<file path="config.mk">
export PLATFORM = ihp-sg13g2
export DESIGN_NAME = dmem_arbiter
export DESIGN_NICKNAME = d
export VERILOG_FILES = /design/src/rtl/dmem_arb_pkg.sv /design/src/rtl/dmem_arbiter_starve_counter.sv /design/src/rtl/dmem_arbiter.sv
export SDC_FILE = /design/constraint.sdc
export NUM_CORES = 1
export LEC_CHECK = 0
export ABC_AREA = 1
export BUFFER_PORTS_ARGS = -buffer_cell sg13g2_buf_2
export CAP_MARGIN = 30
export CORE_ASPECT_RATIO = 2
export CORE_UTILIZATION = 39
export CTS_CLUSTER_DIAMETER = 120
export DETAILED_ROUTE_END_ITERATION = 10
export PLACE_DENSITY = 0.81
export SLEW_MARGIN = 0
export SYNTH_ARGS = -nofsm -noshare
export SYNTH_HDL_FRONTEND = slang
export SYNTH_HIERARCHICAL = 1
export SYNTH_SLANG_ARGS = --single-unit
</file>
<file path="constraint.sdc">
create_clock -name clk -period 1.1 [get_ports clk]
set_input_delay 0 -clock clk [delete_from_list [all_inputs] [get_ports clk]]
set_output_delay 0 -clock clk [all_outputs]
set_load 0.005 [all_outputs]
</file>
<file path="src/rtl/dmem_arb_pkg.sv">
// Shared types and default sizing for the data-memory arbiter.
// The debug read port borrows the data-memory port from the CPU.
package dmem_arb_pkg;

    localparam int unsigned ADDR_W       = 8;
    localparam int unsigned DATA_W       = 32;
    localparam int unsigned STARVE_LIMIT = 16;
    localparam int unsigned CNT_W        = 8;

    typedef enum logic [1:0] {
        ST_IDLE  = 2'd0,
        ST_WAIT  = 2'd1,
        ST_GRANT = 2'd2,
        ST_ACK   = 2'd3
    } arb_state_t;

endpackage

</file>
<file path="src/rtl/dmem_arbiter_starve_counter.sv">
// Saturating wait-cycle counter. Its terminal flag forces a debug grant
// once the CPU has held the memory port for too long.
module starve_counter #(
    parameter int unsigned LIMIT = dmem_arb_pkg::STARVE_LIMIT,
    parameter int unsigned W     = dmem_arb_pkg::CNT_W
) (
    input  logic         clk,
    input  logic         reset,
    input  logic         clear,
    input  logic         enable,
    output logic [W-1:0] count,
    output logic         terminal
);
    import dmem_arb_pkg::*;

    localparam logic [W-1:0] TERM = W'(LIMIT - 1);

    // Clear wins over enable; the count never moves past TERM.
    always_ff @(posedge clk) begin
        if (reset) begin
            count <= '0;
        end else if (clear) begin
            count <= '0;
        end else if (enable && (count != TERM)) begin
            count <= count + W'(1);
        end
    end

    assign terminal = (count == TERM);

endmodule

</file>
<file path="src/rtl/dmem_arbiter.sv">
// Arbitrates the single data-memory port between the CPU and a debug reader.
// The CPU keeps priority; a waiting debug read is forced through after a bounded wait.
module dmem_arbiter #(
    parameter int unsigned ADDR_W       = dmem_arb_pkg::ADDR_W,
    parameter int unsigned DATA_W       = dmem_arb_pkg::DATA_W,
    parameter int unsigned STARVE_LIMIT = dmem_arb_pkg::STARVE_LIMIT
) (
    input  logic              clk,
    input  logic              reset,
    input  logic              cpu_req,
    input  logic              cpu_we,
    input  logic [ADDR_W-1:0] cpu_addr,
    input  logic [DATA_W-1:0] cpu_wdata,
    output logic [DATA_W-1:0] cpu_rdata,
    output logic              cpu_stall,
    input  logic              dbg_req,
    input  logic [ADDR_W-1:0] dbg_addr,
    output logic              dbg_ack,
    output logic [DATA_W-1:0] dbg_rdata,
    output logic              mem_we,
    output logic [ADDR_W-1:0] mem_addr,
    output logic [DATA_W-1:0] mem_wdata,
    input  logic [DATA_W-1:0] mem_rdata
);
    import dmem_arb_pkg::*;

    arb_state_t       state;
    logic [CNT_W-1:0] starve_cnt;
    logic             starve_term;
    logic             cnt_clear;
    logic             cnt_enable;
    logic             grant_c;

    // Counter only runs while a debug request is being held off by the CPU.
    assign cnt_clear  = (state != ST_WAIT);
    assign cnt_enable = (state == ST_WAIT) && dbg_req && cpu_req;

    starve_counter #(
        .LIMIT (STARVE_LIMIT),
        .W     (CNT_W)
    ) u_starve_counter (
        .clk      (clk),
        .reset    (reset),
        .clear    (cnt_clear),
        .enable   (cnt_enable),
        .count    (starve_cnt),
        .terminal (starve_term)
    );

    // Arbitration FSM with registered ack and captured debug data.
    always_ff @(posedge clk) begin
        if (reset) begin
            state     <= ST_IDLE;
            dbg_ack   <= 1'b0;
            dbg_rdata <= '0;
        end else begin
            dbg_ack <= 1'b0;
            case (state)
                ST_IDLE: begin
                    if (dbg_req) begin
                        state <= ST_WAIT;
                    end
                end
                ST_WAIT: begin
                    if (!dbg_req) begin
                        state <= ST_IDLE;
                    end else if (!cpu_req || starve_term) begin
                        state <= ST_GRANT;
                    end
                end
                ST_GRANT: begin
                    dbg_rdata <= mem_rdata;
                    dbg_ack   <= 1'b1;
                    state     <= ST_ACK;
                end
                ST_ACK: begin
                    state <= ST_IDLE;
                end
                default: begin
                    state <= ST_IDLE;
                end
            endcase
        end
    end

    // Reset forces the port back to the CPU even if the state register still says GRANT.
    assign grant_c = (state == ST_GRANT) && !reset;

    always_comb begin
        mem_addr  = cpu_addr;
        mem_wdata = cpu_wdata;
        mem_we    = cpu_req & cpu_we;
        cpu_stall = 1'b0;
        if (grant_c) begin
            mem_addr  = dbg_addr;
            mem_we    = 1'b0;
            cpu_stall = cpu_req;
        end
    end

    assign cpu_rdata = cpu_stall ? '0 : mem_rdata;

    logic unused_ok;
    assign unused_ok = ^starve_cnt;

endmodule

</file>
==> summary.md <==
| Metric | Value |
|---|---|
| Worst path slowest cell | `dfrbpq_1` |
| Clock tree sinks | `43` |
| Non-Filler Cell Area, Final | `6100 µm²` |
| Max-fanout violation count | `0` |
| Die area | `19800 µm²` |
| Io pins | `192` |
| Synthesis Warnings | `4` |
| Reg power frac | `61.0%` |
| CP Data Required Time | `1.10 ns` |
| Actual slew at the worst max-slew pin | `0.202 ns` |
| Worst Hold Depth | `0` |
| Slowest cell delay on critical path | `0.18 ns` |
| Final global-route overflow total | `0` |
| DR WL/cell | `22.4 µm` |
| Sequential area share after synthesis | `49.7%` |
| Final setup TNS | `0 ns` |
| Antenna-violating nets left | `0` |
| Top delay family on crit path | `buffers and inverters` |
| Fmax | `969 MHz` |
| 1st-iter DRT viols | `106` |
| Internal | `3040 µW` |
| Yosys reg bits | `43` |
| Die H | `182 µm` |
| Crit path time final | `1.03 ns` |
| Tapcell count | `0` |
| Max Slew Vio Count | `0` |
| Hold path endpoint | `mem_wdata[19]` |
| Yosys top cell area share | `49.7%` |
| Hold Path Class | `in2out` |
| Residual DRC | `0` |
| Overall power | `3660 µW` |
| Initial antenna violation count | `0` |
| Worst-path clk slew | `0.03 ns` |
| Dpl cell area | `5550 µm²` |
| Capture point of the worst reg-to-reg path | `dbg_rdata[11]` |
| WP buf/inv | `6` |
| Setup crit start | `state[1]` |
| WS Path Type | `reg2out` |
| Critical Path End Type | `primary output` |
| Setup Skew | `0.00315 ns` |
| Clock power share | `27.7%` |
| Proportion of layout cells with a drive suffix above 1 | `38.3%` |
| Final setup vio count | `0` |
| IO buf count | `127` |
| Worst skew pair latency | `0.17 ns` |
| DR pass1 iterations | `4` |
| CTS Buf Count | `9` |
| Yosys top cell by area | `dfrbpq_1` |
| R2R setup slack | `0.09 ns` |
| Rows | `38` |
| Combinational fraction of design power | `11.3%` |
| Pre-CTS WS | `0.0706 ns` |
| GR Util All Layers | `7.25%` |
| RSZ-0062 raised after global routing | `true` |
| Status | `finished clean` |
| Chip width | `109 µm` |
| Relative slew slack | `91.9%` |
| CP Data Arrival Time | `1.03 ns` |
| Mapped Area | `4240 µm²` |
| Global-route wire length before repair | `15.6 mm` |
| TritonCTS clock tree | `done` |
| Root Driver | `buf_8` |
| Worst setup margin | `0.0682 ns` |
| Max-Cap Viols | `0` |
| Sw Share | `16.9%` |
| Worst hold start | `cpu_wdata[19]` |
| CP Launch Type | `register` |
| Routed vias/inst | `4.75` |
| Reg2Reg Depth | `7` |
| Area contributors post-synth | `dfrbpq_1 50%, a21oi_1 8.1%, o21ai_1 7.3%` |
| CP max FO | `7` |
| LEAKAGE | `0.318 µW` |
| P&R area growth vs syn | `43.8%` |
| CTS Buffer Depth | `2` |
| Initial Util | `40.2%` |
| Final Util | `57.8%` |
| Power per cell area | `600 nW/µm²` |
| Total core area | `10500 µm²` |
| Fin nets | `552` |
| Htree depth | `3` |
| Mapped Avg Cell Area | `14.6 µm²` |
| Vias | `2234` |
| Largest net degree at the start of global routing | `9` |
| Switching power | `620 µW` |
| Vias in the first global route | `2254` |
| Crit-path cells | `inv_2 > nor2_2 > inv_2 > nor2_2 > inv_2 > nor2_2 > buf_8 > buf_2 > nor2_1 > buf_2` |
| Peak VDD IR | `5.70 mV` |
| Hpwl dp | `8.59 mm` |
| Post-synthesis cell count | `290` |
| GPL Wtd Cong | `0.590` |
| Routed WL | `10.5 mm` |
| Final Hold Fails | `0` |
| Final Cycle Share | `93.8%` |
| N_diodes | `0` |
| Synth unique cells | `25` |
| Reg-to-Reg Start | `state[1]` |
==> per-layer routing <==
layer | GRT usage (%) | vias to the layer above | part of all wire (%) | wire length (µm)
Metal1 | - | 1234 | - | -
Metal2 | 22.0 | 957 | 63 | 6590
Metal3 | 8.62 | 43 | 34 | 3620
Metal4 | 0.315 | 0 | 2.9 | 302
Metal5 | 0 | - | 0 | 0
==> registers in the layout (all words and copies together) (netlist names) <==
register                flops
state                       2
dbg_ack                     1
u_starve_counter/count      8
dbg_rdata                  32
==> synth_stat cells <==
library cell,number
nor2_1,27
xnor2_1,2
a21oi_1,38
tiehi,2
o21ai_1,34
dfrbpq_1,43
nor3_1,4
nand2_2,4
and3_1,1
nand2b_2,1
buf_1,41
and2_1,1
nand2b_1,1
xor2_1,1
buf_8,4
nand4_1,1
inv_2,3
nand3_1,5
nand2_1,8
nor2b_1,2
inv_1,43
nor2b_2,2
mux2_1,8
nor2_2,13
buf_2,1
==> worst max path at each step <==
stage                                            to  slack, ns  cells after the start
after CTS                             cpu_rdata[31]       0.03                     10
after floorplan           u_starve_counter/count[7]       0.01                      7
after detailed placement  u_starve_counter/count[7]       0.07                      7
after global routing                  cpu_rdata[18]      -0.02                     10
final                                 cpu_rdata[18]       0.07                     10
after global placement    u_starve_counter/count[7]       0.15                      7
==> metrics by stage <==
stage,std cells,hold WS (ns)
2_1_floorplan,331,0.0535
3_3_place_gp,436,0.0000202
3_5_place_dp,436,0.0000202
4_1_cts,459,0.0000202
5_1_grt,470,0.0000356
6_report,470,0.00000357
==> worst register-to-register path, stage by stage (launching register included) <==
cell and delay (ns):
dfrbpq_1 0.18, inv_2 0.04, nor2_2 0.06, buf_1 0.12, buf_2 0.14, buf_1 0.18
o21ai_1 0.09, a21oi_1 0.07
==> cell families after synthesis <==
kind of cell / after synthesis / share of synthesized area [%]
flops: 43 / 49.7
compound gates: 72 / 15.4
xor+xnor: 3 / 1.03
buf+inv: 92 / 15.5
simple gates: 70 / 14.6
mux: 8 / 3.42
other cells: 2 / 0.342
==> final cells by class <==
cell class | instances | area, µm²
Clock buffer | 9 | 212
Clock inverter | 5 | 27.2
Fill cell | 586 | 4450
Inverter | 46 | 256
Multi-Input combinational cell | 153 | 1500
Sequential cell | 43 | 2110
Tie cell | 43 | 312
Timing Repair Buffer | 171 | 1690
==> cells in the final DEF (no fill, tap or decap) <==
cell | synthesis | final
nand4_1 | 1 | 1
o21ai_1 | 34 | 34
buf_16 | 0 | 2
buf_1 | 41 | 26
dfrbpq_2 | 0 | 1
and3_1 | 1 | 1
nor2b_2 | 2 | 2
nor2_1 | 27 | 18
a21oi_1 | 38 | 38
xor2_1 | 1 | 1
nand3_1 | 5 | 5
nand2b_1 | 1 | 1
and2_1 | 1 | 1
nand2_1 | 8 | 8
buf_2 | 1 | 132
dfrbpq_1 | 43 | 42
xnor2_1 | 2 | 2
nor2b_1 | 2 | 2
mux2_1 | 8 | 8
tiehi | 2 | 43
nand2b_2 | 1 | 1
inv_1 | 43 | 48
buf_8 | 4 | 13
nand2_2 | 4 | 4
nor3_1 | 4 | 4
nor2_2 | 13 | 22
dlygate4sd3_1 | 0 | 7
inv_2 | 3 | 3
==> power groups by stage <==
| stage | combinational, µW | clock (µW) | sequential [µW] |
|---|---|---|---|
| 2_1_floorplan | 184 | 0 | 2250 |
| 3_3_place_gp | 367 | 0 | 2250 |
| 3_5_place_dp | 379 | 0 | 2250 |
| 4_1_cts | 397 | 1040 | 2230 |
| 5_1_grt | 454 | 1100 | 2240 |
| 6_report | 412 | 1010 | 2230 |
==> timing repair <==
action / 4_1_cts / 5_1_grt
setup buffers: 2 / 11
hold buffers: 7 / 0
endpoints found under the setup margin: 24 / 18
hold endpoints to repair: 8 / 0
resized for setup: 1 / 14
pin swaps: 2 / 3
No activity file was read; power rests on OpenSTA's default activity.
